**config.mk**
```make
export PLATFORM = asap7
export DESIGN_NAME = conv_encoder
export DESIGN_NICKNAME = d
export VERILOG_FILES = /design/src/rtl/conv_encoder.sv
export SDC_FILE = /design/constraint.sdc
export NUM_CORES = 1
export LEC_CHECK = 0
export BUFFER_PORTS_ARGS = -buffer_cell BUFx2_ASAP7_75t_R
export CAP_MARGIN = 20
export CORE_ASPECT_RATIO = 1.2
export CORE_UTILIZATION = 55
export CORNER = BC
export DETAILED_ROUTE_END_ITERATION = 7
export PLACE_DENSITY = 0.8
export SYNTH_ARGS = -nofsm -noshare
export SYNTH_HDL_FRONTEND = slang
export SYNTH_SLANG_ARGS = --single-unit
```
**constraint.sdc**
```tcl
# times in ps, capacitances in fF
create_clock -name clk -period 342 [get_ports clk]
set_input_delay 17.1 -clock clk [delete_from_list [all_inputs] [get_ports clk]]
set_output_delay 17.1 -clock clk [all_outputs]
set_load 2 [all_outputs]
```
**src/rtl/conv_encoder.sv**
```systemverilog
// conv_encoder: rate-1/2 K=3 (7,5) serial convolutional encoder, one 8-bit message -> 16-bit code word.
// Optional CONV_ENC_ERRINJ_EN adds err_mask, XORed into the code word on its final encode edge.
module conv_encoder (
`ifdef CONV_ENC_ERRINJ_EN
  input  logic [15:0] err_mask,
`endif
  input  logic        clk,
  input  logic        rst_n,
  input  logic        en,
  input  logic [7:0]  msg,
  input  logic        msg_valid,
  output logic        msg_ready,
  output logic [15:0] code,
  output logic        code_valid,
  input  logic        code_ready,
  output logic        done_flag
);
  typedef enum logic [1:0] {IDLE, ENC, DONE} state_t;
  state_t state;
  logic [7:0] msg_q;
  logic [2:0] cnt;
  logic s1, s2, u, c0, c1;
  logic [15:0] mask, shifted;
`ifdef CONV_ENC_ERRINJ_EN
  assign mask = err_mask;
`else
  assign mask = '0;
`endif
  assign u = msg_q[7];
  assign c0 = u ^ s1 ^ s2;
  assign c1 = u ^ s2;
  assign shifted = {code[13:0], c0, c1};
  assign msg_ready = state == IDLE;
  assign code_valid = state == DONE;
  always_ff @(posedge clk or negedge rst_n) begin
    if (!rst_n) begin
      state <= IDLE;
      msg_q <= '0;
      cnt <= '0;
      s1 <= 1'b0;
      s2 <= 1'b0;
      code <= '0;
      done_flag <= 1'b0;
    end else if (en) begin
      done_flag <= 1'b0;
      case (state)
        IDLE: if (msg_valid) begin
          msg_q <= msg;
          cnt <= '0;
          s1 <= 1'b0;
          s2 <= 1'b0;
          state <= ENC;
        end
        ENC: begin
          code <= cnt == 3'd7 ? shifted ^ mask : shifted;
          s2 <= s1;
          s1 <= u;
          msg_q <= {msg_q[6:0], 1'b0};
          cnt <= cnt + 3'd1;
          if (cnt == 3'd7) begin
            state <= DONE;
            done_flag <= 1'b1;
          end
        end
        DONE: if (code_ready) state <= IDLE;
        default: state <= IDLE;
      endcase
    end
  end
endmodule

```
==> results by group <==
Drt
  • Detailed router's first-iteration violation count: 42
  • M4 wire length: 38 µm
  • Remaining design rule violation count: 0
  • M2 routed wirelength after detailed routing: 134 µm
  • Via count: 1627
  • Vias/cell: 5.96
  • Total length of routed wires: 406 µm
  • WL/cell: 1.49 µm
  • Count of TritonRoute iterations in the first routing pass: 3
  • Sum of M3 wire segment lengths after detailed routing: 211 µm
  • Antenna-violating nets left: 0

Clock network
  • Register clock-pin slew on the reported worst setup and hold paths: 22 ps
  • CTS H-Tree Depth: 2
  • Insertion delay to the later sink of the worst-skew pair: 37 ps
  • Maximum buffer depth of the clock tree: 2
  • Clk sinks: 32
  • Library cell used as clock root buffer: BUFx2_ASAP7_75t_R
  • Clock tree from TritonCTS: done
  • CTS buffer count: 5

Power
  • Net Sw Frac: 36.5%
  • Power share of the clock group: 12.4%
  • Net Sw Power: 0.255 mW
  • Combinational share of power: 48.5%
  • Max IR drop VDD: 0.00970 V
  • P_leak: 13.6 nW
  • Power per Cell Area: 24700 nW/µm²
  • Register share of total power: 39.1%
  • Cell-internal power: 0.445 mW

Critical path
  • Top fanout value on the critical path: 8
  • Critical path startpoint category: register
  • Longest individual stage delay on the worst path: 60 ps
  • Buffers plus inverters on the worst setup path: 2
  • Worst Path Required: 325 ps
  • Setup crit end kind: output port
  • Dominant delay contributor by cell family on the critical path: flip-flops
  • Arrival time of the worst setup path: 169 ps
  • Classification of the worst setup path: reg -> out
  • Critical-path cell list: INVx1 > AND2x2 > BUFx2
  • Slowest cell on crit path: DFFASRHQNx1_ASAP7_75t_R

Timing
  • Worst hold-check slack: 4.33 ps
  • Final period demand of the worst path: 186 ps
  • Period utilization: 54.3%
  • Slew of the pin with the lowest slew margin: 104 ps
  • Setup TNS Final: 0 ps
  • Hold violation count in the final report: 0
  • Worst clock skew on the final layout: 3.04 ps
  • Setup Viol. Count Final: 0
  • Headroom to the max-slew limit: 67.5%
  • Peak Freq: 5.38 GHz
  • Number of max-slew violations in the final report: 0
  • Unrepaired setup endpoints after global routing: false

Logic synthesis
  • Portion of the post-synthesis area used by sequential elements: 52.9%
  • Area of the mapped netlist: 22.9 µm²
  • Distinct cell type count of the synthesized netlist: 25
  • Mean Syn Cell Area: 0.149 µm²
  • Share of flip-flops with an asynchronous set or reset after synthesis: 100%
  • Cell count after synthesis: 154
  • Number of synthesized register bits: 32
  • Most used DFF post-synth: DFFASRHQNx1_ASAP7_75t_R
  • YS warnings: 1

Floorplanning
  • Area of the placeable core: 39.4 µm²
  • Placement Rows: 25
  • Initial core utilization: 58.3%
  • Overall die height: 9.08 µm
  • Die W: 7.90 µm
  • Area of the die: 71.7 µm²
  • # IOs: 32

Place
  • Quantity of I/O buffers inserted on ports: 31
  • GP Congestion: 0.496
  • HPWL reported at the end of detailed placement: 287 µm

Final layout
  • Layout Nets: 235
  • Fraction of layout cells with a size suffix above 1: 36.8%
  • Relative area change from synthesis to final layout: 23.6%
  • Antenna diode instance count: 0

Global routing
  • Global-route wire length before repair: 691 µm
  • GRT Resource Usage Total: 7.71%
  • Number of global-route vias before repair: 1572
  • Overflow left after global routing: 0
  • Pin count of the biggest net entering global routing: 33

Hold path
  • Worst min-delay path class: in -> reg

Status
  • Outcome: finished clean

Run
  • Number of maximum-capacitance constraint violations: 0
placed cells by master, fill, tap and decap left out:
| cell | n |
|---|---|
| BUFx2_ASAP7_75t_R | 44 |
| DFFASRHQNx1_ASAP7_75t_R | 32 |
| TIEHIx1_ASAP7_75t_R | 32 |
| INVx1_ASAP7_75t_R | 30 |
| OR3x1_ASAP7_75t_R | 22 |
| OA21x2_ASAP7_75t_R | 19 |
| OA211x2_ASAP7_75t_R | 7 |
| AOI21x1_ASAP7_75t_R | 7 |
| AO21x1_ASAP7_75t_R | 4 |
| AND2x2_ASAP7_75t_R | 3 |
| NAND2x1_ASAP7_75t_R | 3 |
| OAI22x1_ASAP7_75t_R | 3 |
| AND2x4_ASAP7_75t_R | 2 |
| OAI21x1_ASAP7_75t_R | 2 |
| AND3x1_ASAP7_75t_R | 2 |
| INVx2_ASAP7_75t_R | 1 |
| XNOR2x2_ASAP7_75t_R | 1 |
| XOR2x2_ASAP7_75t_R | 1 |
| NOR2x1_ASAP7_75t_R | 1 |
| AO221x1_ASAP7_75t_R | 1 |
| AO32x1_ASAP7_75t_R | 1 |
| AO22x2_ASAP7_75t_R | 1 |
| AND4x1_ASAP7_75t_R | 1 |
| AO21x2_ASAP7_75t_R | 1 |
| BUFx8_ASAP7_75t_R | 1 |
| BUFx3_ASAP7_75t_R | 1 |
cell usage after synthesis, types with 2 or more instances:
cell                      n  area share [%]
DFFASRHQNx1_ASAP7_75t_R  32              53
INVx1_ASAP7_75t_R        30             5.7
OR3x1_ASAP7_75t_R        22             8.4
OA21x2_ASAP7_75t_R       19             8.4
AOI21x1_ASAP7_75t_R       7             3.6
OA211x2_ASAP7_75t_R       7             3.6
AO21x1_ASAP7_75t_R        4             1.5
BUFx2_ASAP7_75t_R         4             1.3
BUFx6f_ASAP7_75t_R        4             2.5
AND2x2_ASAP7_75t_R        3             1.1
NAND2x1_ASAP7_75t_R       3             1.1
OAI22x1_ASAP7_75t_R       3             1.9
AND2x4_ASAP7_75t_R        2             1.3
AND3x1_ASAP7_75t_R        2            0.76
OAI21x1_ASAP7_75t_R       2             1.0
area by class of cell:
cell class	count	area (µm²)
multi-input combinational	82	8.53
tap	50	1.46
timing repair buffer	38	2.78
tie	32	1.40
clock buffer	8	0.685
sequential	32	12.1
fill	209	11.0
inverter	31	1.37
what timing repair did:
action	CTS	global route
gates resized for setup	0	0
hold buffers	5	1
hold endpoints to repair	35	1
setup endpoints to repair	0	0
setup buffers	0	0
state kept, by name (all words and copies together), names as in the netlist:
signal	flops
code	16
msg_q	8
state	2
done_flag	1
s1	1
s2	1
cnt	3
worst register-to-register path: stages (launching register included):
cell	delay [ps]
DFFASRHQNx1_ASAP7_75t_R	60
AND2x4_ASAP7_75t_R	28
OA21x2_ASAP7_75t_R	25
OA211x2_ASAP7_75t_R	34
AOI21x1_ASAP7_75t_R	10
cells by family (layout without fill, tap and decap cells):
kind of cell / count (synthesis) / count (layout) / synth area share (%)
other: 1 / 32 / 0.191
DFF: 32 / 32 / 52.9
xor gates and xnor gates: 2 / 2 / 1.40
buffers and inverters: 39 / 77 / 9.78
and+or+nand+nor: 34 / 34 / 13.5
AOI/OAI and AO/OA: 46 / 46 / 22.2
power by group through the flow:
| stage | clock [mW] | sequential [mW] | combinational, mW |
|---|---|---|---|
| 6_report | 0.0868 | 0.274 | 0.340 |
| 5_1_grt | 0.0903 | 0.277 | 0.357 |
| 4_1_cts | 0.0872 | 0.274 | 0.341 |
| 3_5_place_dp | 0 | 0.278 | 0.338 |
| 3_3_place_gp | 0 | 0.277 | 0.332 |
| 2_1_floorplan | 0 | 0.272 | 0.293 |
metal layers:
| layer | part of all wire, % | vias up | GRT usage, % |
|---|---|---|---|
| M1 | - | 612 | - |
| M2 | 33 | 893 | 15.5 |
| M3 | 52 | 97 | 16.1 |
| M4 | 9.4 | 25 | 3.06 |
| M5 | 4.9 | 0 | 3.13 |
| M6 | 0 | 0 | 0 |
| M7 | 0 | - | 0 |
worst paths after layout:
| kind | from | slack [ps] | end | depth (start not counted) |
|---|---|---|---|---|
| max in group asynchronous | rst_n | 314 | msg_q[1] | 2 |
| worst max register to register | state[1] | 172 | msg_q[2] | 4 |
| worst min register to register | msg_q[1] | 39 | msg_q[1] | 1 |
| worst min-delay path | msg[6] | 4 | msg_q[6] | 4 |
| worst max-delay path | state[1] | 156 | code_valid | 3 |
| min in group asynchronous | rst_n | 4 | code[15] | 2 |
through the flow:
step	setup WS (ps)	util [%]	std cells	power, mW	instance area, µm²
after global placement	180	69.2	259	0.610	27.2
after global routing	151	72.0	273	0.724	28.4
after detailed placement	178	69.2	259	0.616	27.2
final	156	72.0	273	0.700	28.4
after CTS	156	71.9	272	0.702	28.3
after floorplan	187	-	185	0.565	24.3
No activity file was read; power rests on OpenSTA's default activity.
